The PDK used here is ASAP7 with modified .lib files: the timing, capacitance and power values were changed, while the .lef, .gds and wire RC files are unchanged. All results below are for the modified .lib, and differ from what the original PDK gives.

<file path="src/rtl/lcd_pixel_stream_if.sv">
// Byte stream from the pixel formatter to the TFT bus driver.
//   byte_data  : RGB565 byte, high byte of each pixel first
//   byte_valid : byte_data / byte_sof are valid
//   byte_ready : consumer takes the byte on byte_valid && byte_ready
//   byte_sof   : marks the high byte of pixel 0 of a frame
// master = formatter side, slave = bus driver side.
interface lcd_pixel_stream_if;
    logic [7:0] byte_data;
    logic       byte_valid;
    logic       byte_ready;
    logic       byte_sof;

    modport master (
        output byte_data,
        output byte_valid,
        output byte_sof,
        input  byte_ready
    );

    modport slave (
        input  byte_data,
        input  byte_valid,
        input  byte_sof,
        output byte_ready
    );
endinterface

</file>
<file path="src/rtl/lcd_pixel_stream.sv">
// Pixel formatter between the Game Boy LCD output and the TFT bus driver.
// Maps 2-bit colour indices through the BGP palette to greyscale RGB565,
// buffers them in a small FIFO and sends them as high/low bytes on a
// valid/ready stream. Tracks frames on lcd_vblank, tags the first byte of
// each frame and flags dropped pixels and malformed frames.
//
// Ports:
//   clk, reset_n   : single clock, async active-low reset
//   lcd_write      : one-cycle pixel strobe, lcd_col valid with it
//   lcd_col        : 2-bit colour index
//   lcd_vblank     : level, high during vertical blank
//   palette        : BGP format, index i -> shade palette[2i+1:2i]
//   bus            : byte stream (master side)
//   overflow       : sticky, a pixel was dropped on a full FIFO
//   frame_err      : sticky, a frame had a pixel count other than W*H
//   fifo_level     : current FIFO occupancy
//
// Serializer states:
//   state  | meaning
//   S_IDLE | nothing on the bus, waiting for a FIFO entry
//   S_HI   | high byte of the current pixel presented
//   S_LO   | low byte of the current pixel presented
module lcd_pixel_stream #(
    parameter int FIFO_DEPTH = 16,
    parameter int LCD_W      = 160,
    parameter int LCD_H      = 144
) (
    input  logic                          clk,
    input  logic                          reset_n,
    input  logic                          lcd_write,
    input  logic [1:0]                    lcd_col,
    input  logic                          lcd_vblank,
    input  logic [7:0]                    palette,
    lcd_pixel_stream_if.master            bus,
    output logic                          overflow,
    output logic                          frame_err,
    output logic [$clog2(FIFO_DEPTH):0]   fifo_level
);

    localparam int AW        = $clog2(FIFO_DEPTH);
    localparam int PW        = AW + 1;
    localparam int FRAME_PIX = LCD_W * LCD_H;
    localparam int CW        = $clog2(FRAME_PIX + 1);
    localparam logic [CW-1:0] FRAME_MAX = CW'(FRAME_PIX);

    typedef enum logic [1:0] {
        S_IDLE = 2'd0,
        S_HI   = 2'd1,
        S_LO   = 2'd2
    } state_t;

    function automatic logic [15:0] shade_rgb(input logic [1:0] shade);
        case (shade)
            2'd0:    shade_rgb = 16'hFFFF;
            2'd1:    shade_rgb = 16'hAD55;
            2'd2:    shade_rgb = 16'h52AA;
            default: shade_rgb = 16'h0000;
        endcase
    endfunction

    // ---------------- pixel FIFO: {sof, shade} per entry ----------------
    logic [2:0]    mem [FIFO_DEPTH];
    logic [PW-1:0] wr_ptr;
    logic [PW-1:0] rd_ptr;
    logic          fifo_empty;
    logic          fifo_full;
    logic          push;
    logic          pop;
    logic [2:0]    head;
    logic [1:0]    wr_shade;
    logic          wr_sof;

    assign fifo_empty = (wr_ptr == rd_ptr);
    assign fifo_full  = (wr_ptr[AW] != rd_ptr[AW]) &&
                        (wr_ptr[AW-1:0] == rd_ptr[AW-1:0]);
    assign head       = mem[rd_ptr[AW-1:0]];
    assign fifo_level = wr_ptr - rd_ptr;

    // A pop in the same cycle frees a slot, so a full FIFO still accepts.
    assign push       = lcd_write && (!fifo_full || pop);

    // ---------------- frame pixel counter ----------------
    logic [CW-1:0] pix_cnt;
    logic [CW:0]   final_cnt;
    logic          vb_q;
    logic          vb_rise;
    logic          pix_sat;
    logic          short_frame;
    logic          extra_pix;

    assign vb_rise   = lcd_vblank && !vb_q;
    assign pix_sat   = (pix_cnt == FRAME_MAX);
    assign wr_sof    = (pix_cnt == '0);
    assign wr_shade  = palette[{lcd_col, 1'b0} +: 2];

    // A pixel arriving with the vblank edge still belongs to the old frame.
    assign final_cnt   = {1'b0, pix_cnt} + {{CW{1'b0}}, lcd_write};
    assign short_frame = vb_rise && (final_cnt != '0) &&
                         (final_cnt != {1'b0, FRAME_MAX});
    assign extra_pix   = lcd_write && pix_sat;

    always_ff @(posedge clk) begin
        if (push) begin
            mem[wr_ptr[AW-1:0]] <= {wr_sof, wr_shade};
        end
    end

    always_ff @(posedge clk or negedge reset_n) begin
        if (!reset_n) begin
            wr_ptr <= '0;
            rd_ptr <= '0;
        end else begin
            if (push) wr_ptr <= wr_ptr + 1'b1;
            if (pop)  rd_ptr <= rd_ptr + 1'b1;
        end
    end

    always_ff @(posedge clk or negedge reset_n) begin
        if (!reset_n) begin
            vb_q      <= 1'b0;
            pix_cnt   <= '0;
            overflow  <= 1'b0;
            frame_err <= 1'b0;
        end else begin
            vb_q <= lcd_vblank;
            if (vb_rise) begin
                pix_cnt <= '0;
            end else if (lcd_write && !pix_sat) begin
                pix_cnt <= pix_cnt + 1'b1;
            end
            if (lcd_write && fifo_full && !pop) overflow  <= 1'b1;
            if (short_frame || extra_pix)       frame_err <= 1'b1;
        end
    end

    // ---------------- serializer ----------------
    state_t      state;
    state_t      state_d;
    logic [7:0]  data_q;
    logic [7:0]  data_d;
    logic [7:0]  lo_q;
    logic [7:0]  lo_d;
    logic        sof_q;
    logic        sof_d;
    logic [15:0] head_rgb;

    assign head_rgb = shade_rgb(head[1:0]);

    always_ff @(posedge clk or negedge reset_n) begin
        if (!reset_n) begin
            state  <= S_IDLE;
            data_q <= 8'h00;
            lo_q   <= 8'h00;
            sof_q  <= 1'b0;
        end else begin
            state  <= state_d;
            data_q <= data_d;
            lo_q   <= lo_d;
            sof_q  <= sof_d;
        end
    end

    always_comb begin
        state_d = state;
        data_d  = data_q;
        lo_d    = lo_q;
        sof_d   = sof_q;
        pop     = 1'b0;
        case (state)
            S_IDLE: begin
                if (!fifo_empty) begin
                    pop     = 1'b1;
                    data_d  = head_rgb[15:8];
                    lo_d    = head_rgb[7:0];
                    sof_d   = head[2];
                    state_d = S_HI;
                end
            end
            S_HI: begin
                if (bus.byte_ready) begin
                    data_d  = lo_q;
                    sof_d   = 1'b0;
                    state_d = S_LO;
                end
            end
            S_LO: begin
                if (bus.byte_ready) begin
                    if (!fifo_empty) begin
                        pop     = 1'b1;
                        data_d  = head_rgb[15:8];
                        lo_d    = head_rgb[7:0];
                        sof_d   = head[2];
                        state_d = S_HI;
                    end else begin
                        data_d  = 8'h00;
                        sof_d   = 1'b0;
                        state_d = S_IDLE;
                    end
                end
            end
            default: begin
                state_d = S_IDLE;
            end
        endcase
    end

    assign bus.byte_valid = (state != S_IDLE);
    assign bus.byte_data  = data_q;
    assign bus.byte_sof   = sof_q;

endmodule

</file>
<file path="src/flat_wrapper.sv">
// flat-port wrapper written by rule: the top's interface ports become plain ports
module lcd_pixel_stream_flat 
#(
    parameter int FIFO_DEPTH = 16,
    parameter int LCD_W      = 160,
    parameter int LCD_H      = 144
)
  (clk, reset_n, lcd_write, lcd_col, lcd_vblank, palette, overflow, frame_err, fifo_level, bus_byte_data, bus_byte_valid, bus_byte_sof, bus_byte_ready);
  lcd_pixel_stream_if bus_i ();
  input  logic clk;
  input  logic reset_n;
  input  logic lcd_write;
  input  logic [1:0] lcd_col;
  input  logic lcd_vblank;
  input  logic [7:0] palette;
  output logic overflow;
  output logic frame_err;
  output logic [$clog2(FIFO_DEPTH):0] fifo_level;
  output wire logic [$bits(bus_i.byte_data)-1:0] bus_byte_data;
  output wire logic [$bits(bus_i.byte_valid)-1:0] bus_byte_valid;
  output wire logic [$bits(bus_i.byte_sof)-1:0] bus_byte_sof;
  input wire logic [$bits(bus_i.byte_ready)-1:0] bus_byte_ready;
  assign bus_byte_data = bus_i.byte_data;
  assign bus_byte_valid = bus_i.byte_valid;
  assign bus_byte_sof = bus_i.byte_sof;
  assign bus_i.byte_ready = bus_byte_ready;
  lcd_pixel_stream #(.FIFO_DEPTH(FIFO_DEPTH), .LCD_W(LCD_W), .LCD_H(LCD_H)) u_core (.clk(clk), .reset_n(reset_n), .lcd_write(lcd_write), .lcd_col(lcd_col), .lcd_vblank(lcd_vblank), .palette(palette), .bus(bus_i), .overflow(overflow), .frame_err(frame_err), .fifo_level(fifo_level));
endmodule
</file>
<file path="config.mk">
export PLATFORM = asap7
export DESIGN_NAME = lcd_pixel_stream_flat
export DESIGN_NICKNAME = d
export VERILOG_FILES = /design/src/rtl/lcd_pixel_stream_if.sv /design/src/rtl/lcd_pixel_stream.sv /design/src/flat_wrapper.sv
export SDC_FILE = /design/constraint.sdc
export NUM_CORES = 1
export LEC_CHECK = 0
export BC_NLDM_LIB_FILES = /design/modified/asap7sc7p5t_AO_RVT_FF_nldm_211120.lib /design/modified/asap7sc7p5t_INVBUF_RVT_FF_nldm_220122.lib /design/modified/asap7sc7p5t_OA_RVT_FF_nldm_211120.lib /design/modified/asap7sc7p5t_SIMPLE_RVT_FF_nldm_211120.lib /design/modified/asap7sc7p5t_SEQ_RVT_FF_nldm_220123.lib
export BUFFER_PORTS_ARGS = -buffer_cell BUFx4_ASAP7_75t_R
export CORE_ASPECT_RATIO = 1.75
export CORE_MARGIN = 0.75
export CORE_UTILIZATION = 50
export CORNER = BC
export DETAILED_ROUTE_END_ITERATION = 10
export PLACE_DENSITY_LB_ADDON = 0.2
export RECOVER_POWER = 25
export SLEW_MARGIN = 30
export SYNTH_ARGS = -nofsm -noshare
export SYNTH_HDL_FRONTEND = slang
export SYNTH_SLANG_ARGS = --single-unit
</file>
<file path="constraint.sdc">
# times in ps, capacitances in fF
create_clock -name clk -period 380 [get_ports clk]
set_input_delay 76 -clock clk [delete_from_list [all_inputs] [get_ports clk]]
set_output_delay 76 -clock clk [all_outputs]
set_load 2 [all_outputs]
</file>
<file path="asap7_excerpts/config.mk">
# Excerpt of asap7/config.mk
# The design's config.mk overrides what is set with ?=.
export DONT_USE_CELLS          = *x1p*_ASAP7* *xp*_ASAP7*
export DONT_USE_CELLS          += SDF* ICG*
export PLACE_DENSITY ?= 0.60
export MIN_ROUTING_LAYER       ?= M2
export MIN_CLK_ROUTING_LAYER   ?= M4
export MAX_ROUTING_LAYER       ?= M7
</file>
<file path="asap7_excerpts/tech.lef">
# Excerpt of asap7/lef/asap7_tech_1x_201209.lef
LAYER M2
  TYPE ROUTING ;
  DIRECTION HORIZONTAL ;
  WIDTH 0.018 ;
  PITCH 0.045 0.036 ;
END M2
LAYER M3
  TYPE ROUTING ;
  DIRECTION VERTICAL ;
  PITCH 0.036 ;
  WIDTH 0.018 ;
END M3
LAYER M4
  TYPE ROUTING ;
  DIRECTION HORIZONTAL ;
  PITCH 0.048 ;
  WIDTH 0.024 ;
END M4
LAYER M5
  TYPE ROUTING ;
  DIRECTION VERTICAL ;
  PITCH 0.048 ;
  WIDTH 0.024 ;
END M5
LAYER M6
  TYPE ROUTING ;
  DIRECTION HORIZONTAL ;
  PITCH 0.064 ;
  WIDTH 0.032 ;
END M6
LAYER M7
  TYPE ROUTING ;
  DIRECTION VERTICAL ;
  PITCH 0.064 ;
  WIDTH 0.032 ;
  TYPE ROUTING ;
  DIRECTION VERTICAL ;
END M7
# Excerpt of asap7/lef/asap7sc7p5t_28_R_1x_220121a.lef
SITE asap7sc7p5t
  CLASS CORE ;
  SIZE 0.054 BY 0.270 ;
END asap7sc7p5t
</file>
<file path="asap7_excerpts/setRC.tcl">
# Excerpt of asap7/setRC.tcl
# kohm/um and fF/um, for estimates until the routed wires are extracted.
set_layer_rc -layer M2 -resistance 4.62311E-02 -capacitance 1.84542E-01
set_layer_rc -layer M3 -resistance 3.63251E-02 -capacitance 1.53955E-01
set_layer_rc -layer M4 -resistance 2.03083E-02 -capacitance 1.89434E-01
set_layer_rc -layer M5 -resistance 1.93005E-02 -capacitance 1.71593E-01
set_layer_rc -layer M6 -resistance 1.18619E-02 -capacitance 1.76146E-01
set_layer_rc -layer M7 -resistance 1.25311E-02 -capacitance 1.47030E-01
set_wire_rc -signal -resistance 3.23151E-02 -capacitance 1.73323E-01
set_wire_rc -clock -resistance 5.13971E-02 -capacitance 1.44549E-01
</file>
<file path="asap7_excerpts/modified/cells.lib">
/* modified .lib (not the original values) */
/* An excerpt, not the whole library; the values are the modified ones that the flow read. It holds,
   for a selection of cell families, the type with the most total area after synthesis (run 1). It
   also covers part of the worst setup path after layout (run 1). Delay tables are given for some
   arcs of that path, cut to the rows and columns near its slews and loads. Where several tables fit
   an arc's edges, the slowest sets its delay; tables that set no delay on this path are left out.
   The other tables are samples, cut to their first index points. All files have the units and
   conditions of the first. Other cells, attributes and tables are omitted. */
/* /design/modified/asap7sc7p5t_AO_RVT_FF_nldm_211120.lib (modified) */
library (asap7sc7p5t_AO_RVT_FF_nldm_211120) {
  delay_model : table_lookup;
  capacitive_load_unit (1,ff);
  leakage_power_unit : "1pW";
  time_unit : "1ps";
  voltage_unit : "1V";
  nom_voltage : 0.77;
  lu_table_template (delay_template_7x7_x1) {
    variable_1 : input_net_transition;
    variable_2 : total_output_net_capacitance;
  }
  power_lut_template (power_template_7x7_x1) {
    variable_1 : input_transition_time;
    variable_2 : total_output_net_capacitance;
  }
  cell (AO21x1_ASAP7_75t_R) {
    area : 0.08748;
    leakage_power () {
      value : 103.339;
    }
    pin (Y) {
      direction : output;
      function : "(A1 * A2) + (B)";
      max_capacitance : 46.08;
      timing () {
        related_pin : "A1";
        timing_sense : positive_unate;
        timing_type : combinational;
        cell_rise (delay_template_7x7_x1) {
          index_1 ("5, 10");
          index_2 ("0.72, 1.44, 2.88");
          values ( \
            "11.6902, 13.8468, 17.7096", \
            "12.5226, 14.6827, 18.5404" \
          );
        }
      }
      internal_power () {
        related_pin : "B";
        when : "(!A1 * !A2)";
        rise_power (power_template_7x7_x1) {
          index_1 ("5, 10");
          index_2 ("0.72, 1.44, 2.88");
          values ( \
            "0.112107, 0.117381, 0.121954", \
            "0.106724, 0.111064, 0.115798" \
          );
        }
      }
    }
    pin (A1) {
      direction : input;
      capacitance : 0.427806;
    }
    pin (A2) {
      direction : input;
      capacitance : 0.437579;
    }
    pin (B) {
      direction : input;
      capacitance : 0.437779;
    }
  }
}
/* /design/modified/asap7sc7p5t_INVBUF_RVT_FF_nldm_220122.lib (modified) */
library (asap7sc7p5t_INVBUF_RVT_FF_nldm_211120) {
  lu_table_template (delay_template_7x7_x1) {
    variable_1 : input_net_transition;
    variable_2 : total_output_net_capacitance;
  }
  cell (BUFx2_ASAP7_75t_R) {
    area : 0.0729;
    leakage_power () {
      value : 171.348;
    }
    pin (Y) {
      direction : output;
      function : "A";
      max_capacitance : 92.16;
    }
    pin (A) {
      direction : input;
      capacitance : 0.605894;
    }
  }
  cell (BUFx4_ASAP7_75t_R) {
    area : 0.10206;
    pin (Y) {
      direction : output;
      function : "A";
      max_capacitance : 184.32;
      timing () {
        related_pin : "A";
        timing_sense : positive_unate;
        timing_type : combinational;
        cell_rise (delay_template_7x7_x1) {
          index_1 ("5, 10, 20");
          index_2 ("2.88, 5.76");
          values ( \
            "14.174, 16.2812", \
            "15.3994, 17.557", \
            "17.8614, 19.9511" \
          );
        }
      }
    }
    pin (A) {
      direction : input;
      capacitance : 0.611064;
    }
  }
  cell (INVx1_ASAP7_75t_R) {
    area : 0.04374;
    leakage_power () {
      value : 67.8417;
    }
    pin (Y) {
      direction : output;
      function : "!A";
      max_capacitance : 46.08;
      timing () {
        related_pin : "A";
        timing_sense : negative_unate;
        timing_type : combinational;
        cell_fall (delay_template_7x7_x1) {
          index_1 ("10, 20, 40, 80, 160");
          index_2 ("0.72, 1.44, 2.88, 5.76, 11.52, 23.04");
          values ( \
            "3.95999, 5.3176, 7.6177, 12.043, 20.9413, 38.737", \
            "4.98574, 6.80733, 9.62046, 14.237, 23.0717, 40.894", \
            "6.26518, 8.72119, 12.5252, 18.2574, 27.4076, 45.2061", \
            "7.77609, 11.0717, 16.0941, 23.87, 35.5335, 53.6782", \
            "9.40935, 13.8053, 20.5441, 30.7153, 46.5237, 70.1162" \
          );
        }
      }
    }
    pin (A) {
      direction : input;
      capacitance : 0.64953;
    }
  }
}
/* /design/modified/asap7sc7p5t_OA_RVT_FF_nldm_211120.lib (modified) */
library (asap7sc7p5t_OA_RVT_FF_nldm_211120) {
  lu_table_template (delay_template_7x7_x1) {
    variable_1 : input_net_transition;
    variable_2 : total_output_net_capacitance;
  }
  cell (OA211x2_ASAP7_75t_R) {
    area : 0.11664;
    leakage_power () {
      value : 169.2;
    }
    pin (Y) {
      direction : output;
      function : "(A1 * B * C) + (A2 * B * C)";
      max_capacitance : 92.16;
      timing () {
        related_pin : "A1";
        timing_sense : positive_unate;
        timing_type : combinational;
        cell_rise (delay_template_7x7_x1) {
          index_1 ("5, 10");
          index_2 ("1.44, 2.88");
          values ( \
            "18.391, 21.1313", \
            "19.7398, 22.3891" \
          );
        }
      }
    }
    pin (A1) {
      direction : input;
      capacitance : 0.416698;
    }
    pin (A2) {
      direction : input;
      capacitance : 0.439223;
    }
    pin (B) {
      direction : input;
      capacitance : 0.336503;
    }
    pin (C) {
      direction : input;
      capacitance : 0.344391;
    }
  }
}
/* /design/modified/asap7sc7p5t_SIMPLE_RVT_FF_nldm_211120.lib (modified) */
library (asap7sc7p5t_SIMPLE_RVT_FF_nldm_250407) {
  lu_table_template (delay_template_7x7) {
    variable_1 : input_net_transition;
    variable_2 : total_output_net_capacitance;
  }
  power_lut_template (power_template_7x7) {
    variable_1 : input_transition_time;
    variable_2 : total_output_net_capacitance;
  }
  cell (AND3x1_ASAP7_75t_R) {
    area : 0.08748;
    cell_leakage_power : 123.161;
    leakage_power () {
      value : 123.161;
    }
    pin (Y) {
      direction : output;
      function : "(A * B * C)";
      max_capacitance : 46.08;
      timing () {
        related_pin : "A";
        timing_sense : positive_unate;
        timing_type : combinational;
        cell_rise (delay_template_7x7) {
          index_1 ("5, 10, 20");
          index_2 ("0.72, 1.44, 2.88");
          values ( \
            "15.2327, 17.7084, 21.9358", \
            "16.4471, 18.909, 23.1298", \
            "18.8543, 21.3291, 25.5633" \
          );
        }
      }
    }
    pin (A) {
      direction : input;
      capacitance : 0.666388;
    }
    pin (B) {
      direction : input;
      capacitance : 0.624696;
    }
    pin (C) {
      direction : input;
      capacitance : 0.658325;
    }
  }
  cell (FAx1_ASAP7_75t_R) {
    area : 0.20412;
    cell_leakage_power : 292.314;
    leakage_power () {
      value : 292.314;
    }
    pin (CON) {
      direction : output;
      function : "(!A * !B) + (!A * !CI) + (!B * !CI)";
      max_capacitance : 46.08;
      timing () {
        related_pin : "A";
        timing_sense : negative_unate;
        timing_type : combinational;
        when : "(B * !CI)";
        cell_rise (delay_template_7x7) {
          index_1 ("20, 40, 80");
          index_2 ("0.72, 1.44, 2.88");
          values ( \
            "10.1903, 12.352, 16.6372", \
            "12.3341, 14.8162, 19.3638", \
            "15.43, 18.399, 23.7424" \
          );
        }
      }
      timing () {
        related_pin : "CI";
        timing_sense : negative_unate;
        timing_type : combinational;
        when : "(!A * B)";
        cell_rise (delay_template_7x7) {
          index_1 ("5, 10, 20");
          index_2 ("0.72, 1.44, 2.88");
          values ( \
            "7.68064, 9.89349, 14.2091", \
            "8.49311, 10.7203, 15.0669", \
            "10.2497, 12.4669, 16.818" \
          );
        }
      }
    }
    pin (SN) {
      direction : output;
      function : "(A * B * !CI) + (A * !B * CI) + (!A * B * CI) + (!A * !B * !CI)";
      max_capacitance : 46.08;
    }
    pin (A) {
      direction : input;
      capacitance : 1.73679;
    }
    pin (B) {
      direction : input;
      capacitance : 1.90568;
    }
    pin (CI) {
      direction : input;
      capacitance : 1.4036;
    }
  }
  cell (NAND2x1_ASAP7_75t_R) {
    area : 0.08748;
    cell_leakage_power : 96.3901;
    leakage_power () {
      value : 96.3901;
    }
    pin (Y) {
      direction : output;
      function : "(!A) + (!B)";
      max_capacitance : 46.08;
      timing () {
        related_pin : "A";
        timing_sense : negative_unate;
        timing_type : combinational;
        cell_rise (delay_template_7x7) {
          index_1 ("5, 10, 20");
          index_2 ("0.72, 1.44, 2.88");
          values ( \
            "4.49787, 5.65918, 7.91659", \
            "5.44851, 6.61676, 8.88954", \
            "7.13069, 8.52072, 10.8831" \
          );
        }
      }
    }
    pin (A) {
      direction : input;
      capacitance : 1.12214;
    }
    pin (B) {
      direction : input;
      capacitance : 1.12377;
    }
  }
  cell (NOR2x1_ASAP7_75t_R) {
    area : 0.08748;
    cell_leakage_power : 77.0665;
    leakage_power () {
      value : 77.0665;
    }
    pin (Y) {
      direction : output;
      function : "(!A * !B)";
      max_capacitance : 46.08;
      timing () {
        related_pin : "A";
        timing_sense : negative_unate;
        timing_type : combinational;
        cell_rise (delay_template_7x7) {
          index_1 ("5, 10");
          index_2 ("0.72, 1.44");
          values ( \
            "5.28561, 6.75721", \
            "6.23502, 7.75359" \
          );
        }
      }
      internal_power () {
        related_pin : "B";
        rise_power (power_template_7x7) {
          index_1 ("5, 10");
          index_2 ("0.72, 1.44");
          values ( \
            "0.466222, 0.476996", \
            "0.454242, 0.463178" \
          );
        }
      }
    }
    pin (A) {
      direction : input;
      capacitance : 0.773502;
    }
    pin (B) {
      direction : input;
      capacitance : 0.783975;
    }
  }
  cell (OR3x1_ASAP7_75t_R) {
    area : 0.08748;
    cell_leakage_power : 112.85;
    leakage_power () {
      value : 112.85;
    }
    pin (Y) {
      direction : output;
      function : "(A) + (B) + (C)";
      max_capacitance : 46.08;
      timing () {
        related_pin : "A";
        timing_sense : positive_unate;
        timing_type : combinational;
        cell_rise (delay_template_7x7) {
          index_1 ("5, 10, 20");
          index_2 ("0.72, 1.44");
          values ( \
            "6.79016, 8.20495", \
            "7.7467, 9.16327", \
            "9.05325, 10.4902" \
          );
        }
      }
    }
    pin (A) {
      direction : input;
      capacitance : 0.679843;
    }
    pin (B) {
      direction : input;
      capacitance : 0.637714;
    }
    pin (C) {
      direction : input;
      capacitance : 0.672119;
    }
  }
  cell (TIEHIx1_ASAP7_75t_R) {
    area : 0.04374;
    cell_leakage_power : 1.28862;
    leakage_power () {
      value : 1.28862;
    }
    pin (H) {
      direction : output;
      function : "1";
    }
  }
  cell (XNOR2x2_ASAP7_75t_R) {
    area : 0.16038;
    cell_leakage_power : 157.452;
    leakage_power () {
      value : 157.452;
    }
    pin (Y) {
      direction : output;
      function : "(A * B) + (!A * !B)";
      max_capacitance : 92.16;
    }
    pin (A) {
      direction : input;
      capacitance : 1.07142;
    }
    pin (B) {
      direction : input;
      capacitance : 1.0042;
    }
  }
  cell (XOR2x2_ASAP7_75t_R) {
    area : 0.16038;
    pin (Y) {
      direction : output;
      function : "(A * !B) + (!A * B)";
      max_capacitance : 92.16;
      timing () {
        related_pin : "A";
        timing_sense : non_unate;
        timing_type : combinational;
        cell_rise (delay_template_7x7) {
          index_1 ("5, 10, 20, 40");
          index_2 ("1.44, 2.88");
          values ( \
            "15.0214, 16.7025", \
            "15.9756, 17.6594", \
            "17.635, 19.3203", \
            "20.0887, 21.7606" \
          );
        }
      }
    }
    pin (A) {
      direction : input;
      capacitance : 0.985868;
    }
    pin (B) {
      direction : input;
      capacitance : 1.07092;
    }
  }
}
/* /design/modified/asap7sc7p5t_SEQ_RVT_FF_nldm_220123.lib (modified) */
library (asap7sc7p5t_SEQ_RVT_FF_nldm_220123) {
  lu_table_template (delay_template_7x7) {
    variable_1 : input_net_transition;
    variable_2 : total_output_net_capacitance;
  }
  power_lut_template (passive_power_template_7x1) {
    variable_1 : input_transition_time;
  }
  cell (DFFASRHQNx1_ASAP7_75t_R) {
    area : 0.37908;
    leakage_power () {
      value : 265.033;
    }
    pin (QN) {
      direction : output;
      function : "IQN";
      max_capacitance : 46.08;
      timing () {
        related_pin : "CLK";
        timing_sense : non_unate;
        timing_type : rising_edge;
        cell_rise (delay_template_7x7) {
          index_1 ("10, 20");
          index_2 ("2.88, 5.76, 11.52");
          values ( \
            "29.6567, 35.6558, 45.8858", \
            "31.3355, 37.3365, 47.5626" \
          );
        }
      }
    }
    pin (CLK) {
      direction : input;
      capacitance : 0.417616;
      internal_power () {
        when : "(!D * !RESETN * !SETN * !QN)";
        rise_power (passive_power_template_7x1) {
          index_1 ("5, 10");
          values ( \
            "0.34788, 0.342846" \
          );
        }
      }
    }
    pin (D) {
      direction : input;
      capacitance : 0.517446;
    }
    pin (RESETN) {
      direction : input;
      capacitance : 0.666414;
    }
    pin (SETN) {
      direction : input;
      capacitance : 0.966502;
    }
    ff (IQN,IQNN) {
      clear : "!SETN";
      clocked_on : "CLK";
      next_state : "!D";
      preset : "!RESETN";
    }
  }
}
</file>
The following results are with the modified .lib, not the original.
======== The excerpt's cells in the synthesized netlist (run 1) ========
cells by type
  cell              count  area (um2)
  DFFASRHQNx1       37     14.026
  AO21x1            56     4.899
  NOR2x1            50     4.374
  NAND2x1           43     3.762
  OA211x2           25     2.916
  XNOR2x2           17     2.726
  INVx1             51     2.231
  AND3x1            24     2.100
  OR3x1             19     1.662
  BUFx2             18     1.312
  XOR2x2            8      1.283
  FAx1              3      0.612
  TIEHIx1           1      0.044
  other types (17)  130    22.628
  all cells         482    64.575

======== Worst setup path after layout (run 1), arc by arc ========
With extracted wires. A load is pins plus wire; the timer also models wire resistance, so a delay can differ from the table's value at that load.
start of the path
  kind .................................... reg2out
  clock arrival at the launching flip-flop .. 36.7 ps
arc by arc
  cell         timing arc  edge in and out  wire delay to the input (ps)  slew at the input (ps)  fanout  load (fF)  cell delay (ps)  arrival at the output (ps)
  DFFASRHQNx1  CLK->QN     rise->rise       0.0                           15.2                    12      11.05      44.7             81.4
  INVx1        A->Y        rise->fall       2.1                           49.1                    8       7.97       22.8             106.3
  FAx1         A->CON      fall->rise       0.7                           33.6                    1       0.90       12.2             119.2
  INVx1        A->Y        rise->fall       0.1                           19.1                    1       1.48       6.7              126.0
  FAx1         CI->CON     fall->rise       0.1                           8.2                     1       0.72       8.2              134.3
  INVx1        A->Y        rise->fall       0.0                           17.4                    1       1.49       6.5              140.9
  FAx1         CI->CON     fall->rise       0.1                           7.9                     1       0.99       9.0              149.9
  XOR2x2       A->Y        rise->rise       0.1                           18.9                    1       0.84       16.7             166.7
  BUFx4        A->Y        rise->rise       0.1                           4.6                     1       2.23       13.6             180.4
end of the path
  data arrival time ....................... 180.6 ps
  data required time ...................... 304.0 ps
  slack ................................... 123.4 ps

The following results are with the modified .lib, not the original.
==> impl_metrics.toml, run 1 <==
[routing]
drt-total-wl_um = 1171
vias = 4195
drtIter0Drc = 107
wire_per_inst_um = 1.793
routed-wl-m3_um = 686
drt_first_pass_iters = 4
drc = 0
dr_wl_m4_um = 52
ant_nets = 0
wl_m2_um = 402
vias_per_cell = 6.424

[global_route]
grt_max_degree = 49
grt_first_pass_wirelength_um = 1896
overflow = 0
grtUsageTotal = 0.08926
grt_pass1_vias = 4043

[sta]
rsz0062_at_grt = "false"
fin_crit_ps = 256.6
hold_slack_ps = 22.81
final-max-slew-violation-count = 0
maxSlewHeadroom = 0.6764
fmax_mhz = 3898
finalCritPeriodShare = 0.6752
skew_ps = 3.710
setup_viol = 0
setup_tns_ps = 0
hold_viol = 0
setup_ws_ps = 123.4
worst_pin_slew_ps = 103.6

[synthesis]
synth_ff_type = "DFFHQNx1"
avgSynthCellArea_um2 = 0.1340
netlist_instances = 482
yosys_warnings = 1
synth.distinct_cells = 30
ys_ff_latch = 85
syn_area_um2 = 64.58
async_flop_share = 0.4353
ys_seq_area_frac = 0.4340

[final_layout]
drive_gt1_frac = 0.2449
mostFrequentLayoutCells = "AO21x1 (56), INVx1 (51), NOR2x1 (50), DFFHQNx1 (48), NAND2x1 (43)"
final_cells = 653
syn2layout_area_growth_pct = 12.06
stdcell_area_um2 = 72.36
diodes = 0
final_common_cell = "AO21x1"
fin_nets = 556
final_core_util = 0.5711

[floorplan]
die_h_um = 16.53
dieArea_um2 = 166.8
dieWidth_um = 10.09
rows = 55
core_area_um2 = 126.7
io_pins = 32
initial_core_util = 0.5097

[setup_path]
worstPathMaxFanout = 12
path_cells = "INVx1, FAx1, INVx1, FAx1, INVx1, FAx1, XOR2x2, BUFx4"
path_class = "register to output pin"
cp.required_ps = 304
cp-start-kind = "register"
cpPeakStageDelay_ps = 45
cp.arrival_ps = 181
crit_slowest_cell = "DFFASRHQNx1"
endpoint_kind = "output pin"

[cts]
hold_buffers = 0
insertion_delay_ps = 37
cts_max_level = 3
clockBufferDepth = 2
cts_tree = "done"
clk_pin_slew_ps = 15
cts_resized = 0
post-cts-setup-buffers = 0
cts_buffers = 9
clock_sinks = 85
ctsRootBufferMaster = "BUFx4"

[job]
drv_cap = 0

[placed_design]
place_ws_ps = 137.6
place_area_um2 = 70.86
gp_congestion = 0.5471
dp_cells = 637
port_buffers = 31
dp_hpwl_um = 879.5

[worst_hold_path]
hp-class = "register to register"

[power_and_ir_drop]
peakVddDrop_mv = 4.687
p_leak_nw = 59.09
p_per_area_nw_per_um2 = 24370
finalPower_mw = 1.764

[status]
status = "finished, final reports clean"
synthesized netlist by cell type, types with 5 or more instances:
cell type,n,area share
AO21x1,56,0.076
INVx1,51,0.035
NOR2x1,50,0.068
DFFHQNx1,48,0.22
NAND2x1,43,0.058
DFFASRHQNx1,37,0.22
OA211x2,25,0.045
AND3x1,24,0.033
OR3x1,19,0.026
BUFx2,18,0.020
XNOR2x2,17,0.042
AND2x2,14,0.019
OAI21x1,11,0.020
AND4x1,10,0.016
OR2x2,8,0.011
XOR2x2,8,0.020
OA21x2,7,0.011
BUFx3,5,0.0068
OR4x1,5,0.0079
routing by layer:
metal,track usage,part of all wire
M7,0,0
M5,0.02591,0.026
M2,0.1716,0.34
M6,0,0
M4,0.01937,0.044
M3,0.2109,0.59
cell type report:
cell class / instances / area (um2)
inverters: 51 / 2.231
repair buffers: 32 / 3.222
well taps: 110 / 3.208
tie cells: 37 / 1.618
flip-flops and latches: 85 / 28.02
clock buffers: 13 / 1.312
multi-input cells: 322 / 32.53
clock inverters: 3 / 0.2187
fillers: 677 / 54.34
path summary, 6_finish.rpt:
| path | cells past startpoint | slack [ps] | endpoint | from |
|---|---|---|---|---|
| setup / recovery | 8 | 123 | fifo_level[4] | u_core.rd_ptr[1] |
| hold / removal | 1 | 23 | u_core.mem[12][2] | u_core.mem[12][2] |
| setup reg to reg | 8 | 156 | u_core.mem[1][0] | u_core.rd_ptr[0] |
| hold reg to reg | 1 | 23 | u_core.mem[12][2] | u_core.mem[12][2] |
| max in group asynchronous | 1 | 305 | u_core.wr_ptr[1] | reset_n |
| min in group asynchronous | 1 | 53 | u_core.bus.byte_data[1] | reset_n |
cell families after synthesis:
group	synth area share
other	0.0006774
AND/OR/NAND/NOR	0.2563
flip-flops	0.4340
buffers and inverters	0.06164
AO/OA/AOI/OAI	0.1732
XOR/XNOR	0.06480
adder cells (fa/ha/maj)	0.009483
sequential cells by signal, indices dropped and copies added, names as in the netlist:
register and count:
u_core.mem 48, u_core.state 2, u_core.wr_ptr 5, u_core.pix_cnt 15, u_core.overflow 1, u_core.vb_q 1
u_core.bus.byte_sof 1, u_core.lo_q 2, u_core.rd_ptr 5, u_core.bus.byte_data 4, u_core.frame_err 1
where the power goes:
group          internal [mW]  total, mW  switching [mW]
logic                  0.461      0.849           0.389
clock network         0.0632      0.166           0.103
registers              0.597      0.748           0.151
critical path, delay by kind of cell (launching register included):
kind	cells	cell delay (ps)
flops	1	45
fa+ha+maj	3	29
xor+xnor	1	17
buf+inv	4	50
Power figures use the tool's default switching activity.
==> run 2: changes to the inputs <==
clock period = 251 ps   (was 380 ps; I/O delays follow)
The following results are with the modified .lib, not the original.
==> impl_metrics.toml, run 2 (synthesis results as in run 1) <==
[status]
status = "finished, final reports clean"

[global_route]
grt_max_degree = 38
grtUsageTotal = 0.08825
overflow = 0
grt_first_pass_wirelength_um = 1885
grt_pass1_vias = 4056

[sta]
finalCritPeriodShare = 0.9607
setup_tns_ps = 0
hold_viol = 0
fmax_mhz = 4147
setup_viol = 0
maxSlewHeadroom = 0.6991
rsz0062_at_grt = "false"
fin_crit_ps = 241.1
skew_ps = 3.124
worst_pin_slew_ps = 96.27
final-max-slew-violation-count = 0

[setup_path]
critical_path_buf_inv_count = 4
endpoint_kind = "output pin"
r2r_slack_ps = 48
cpPeakStageDelay_ps = 48
cp.arrival_ps = 191
regToRegStartpoint = "u_core.rd_ptr[0]"
worstPathMaxFanout = 14
cp.required_ps = 201
crit_start = "u_core.rd_ptr[0]"
reg2reg_to = "u_core.bus.byte_data[6]"
crit_slowest_cell = "DFFASRHQNx1"
path_cells = "INVx1, AND2x2, FAx1, INVx1, FAx1, INVx1, FAx1, XOR2x2, BUFx4"
path_class = "register to output pin"
worst-path-stages = 9
crit_path_end = "fifo_level[4]"
cp-start-kind = "register"
reg2reg_depth = 7
cp_top_family = "flip-flops"

[floorplan]
initial_core_util = 0.5097
io_pins = 32
die_h_um = 16.53
dieArea_um2 = 166.8
dieWidth_um = 10.09
rows = 55
core_area_um2 = 126.7

[final_layout]
diodes = 0
mostFrequentLayoutCells = "AO21x1 (56), INVx1 (51), NOR2x1 (50), DFFHQNx1 (48), NAND2x1 (43)"
regArea_um2 = 28.02
syn2layout_area_growth_pct = 12.60
fill_cells = 676
fin_nets = 558
multiInputGateArea_um2 = 32.53
drive_gt1_frac = 0.2477
final_common_cell = "AO21x1"
largest_reg_flops = 48

[placed_design]
port_buffers = 31
dp_hpwl_um = 881.1
gp_congestion = 0.5617

[power_and_ir_drop]
p_per_area_nw_per_um2 = 36880
peakVddDrop_mv = 8.517
p_leak_nw = 59.72
finalPower_mw = 2.682

[worst_hold_path]
hp-class = "input port to register"
hold_start = "lcd_vblank"
min_path_cells = 1

[cts]
clk_pin_slew_ps = 14
cts_buffers = 9
insertion_delay_ps = 37
clockBufferDepth = 2
ctsRootBufferMaster = "BUFx4"
post-cts-setup-buffers = 0
cts_max_level = 3
clock_sinks = 85
hold_buffers = 0
cts_resized = 0
cts_tree = "done"

[routing]
vias = 4257
drt-total-wl_um = 1154
drt_first_pass_iters = 4
routed-wl-m3_um = 678
dr_wl_m4_um = 49
drtIter0Drc = 84
ant_nets = 0
wire_per_inst_um = 1.762
wl_m2_um = 404
vias_per_cell = 6.499
drc = 0

[job]
drv_cap = 0
run 2: cell types whose count changed in the layout (fill, tap and decap cells not counted), sizes merged:
cell and change:
BUF +2
run 2: worst reg2reg max path, stage by stage, from the launching register on:
cell and delay, ps:
DFFASRHQNx1 47, BUFx6f 25, OA211x2 52, OR3x1 15, AND3x1 11, AO21x1 18, OA21x2 18, AOI22x1 10
run 2: area by class of cell:
class,count,share of cell area
multi-input combinational,322,0.4474
sequential,85,0.3854
timing repair buffer,34,0.04752
tap,110,0.04411
inverter,51,0.03068
tie,37,0.02226
clock buffer,13,0.01945
clock inverter,3,0.003208
run 2: power by group:
part           switching [mW]  internal [mW]  leakage [nW]
clock                   0.155          0.106          2.46
sequential              0.228          0.904          16.0
combinational           0.587          0.702          41.3
run 2: worst min-delay path by stage:
stage | endpoint | slack (ps)
2_1_floorplan | u_core.mem[12][0] | 22
6_report | u_core.vb_q | 19
3_3_place_gp | u_core.mem[12][0] | 23
4_1_cts | u_core.vb_q | 18
5_1_grt | u_core.vb_q | 16
3_5_place_dp | u_core.mem[12][0] | 23
run 2: per-stage QoR:
step                  util  setup slack [ps]  hold slack (ps)  instance area, um2  instances
floorplan                -             53.91            21.99               66.15        518
detailed placement  0.5611             46.29            22.98               71.09        639
CTS                 0.5741             10.11            18.09               72.74        655
global placement    0.5611             49.96            22.60               71.09        639
global route        0.5739             3.858            16.45               72.71        655
finish              0.5739             9.874            19.15               72.71        655
run 2: layer usage:
| layer | GRT usage | share of wire |
|---|---|---|
| M2 | 0.1735 | 0.35 |
| M3 | 0.2087 | 0.59 |
| M6 | 0 | 0 |
| M5 | 0.02349 | 0.017 |
| M7 | 0 | 0 |
| M4 | 0.01714 | 0.042 |
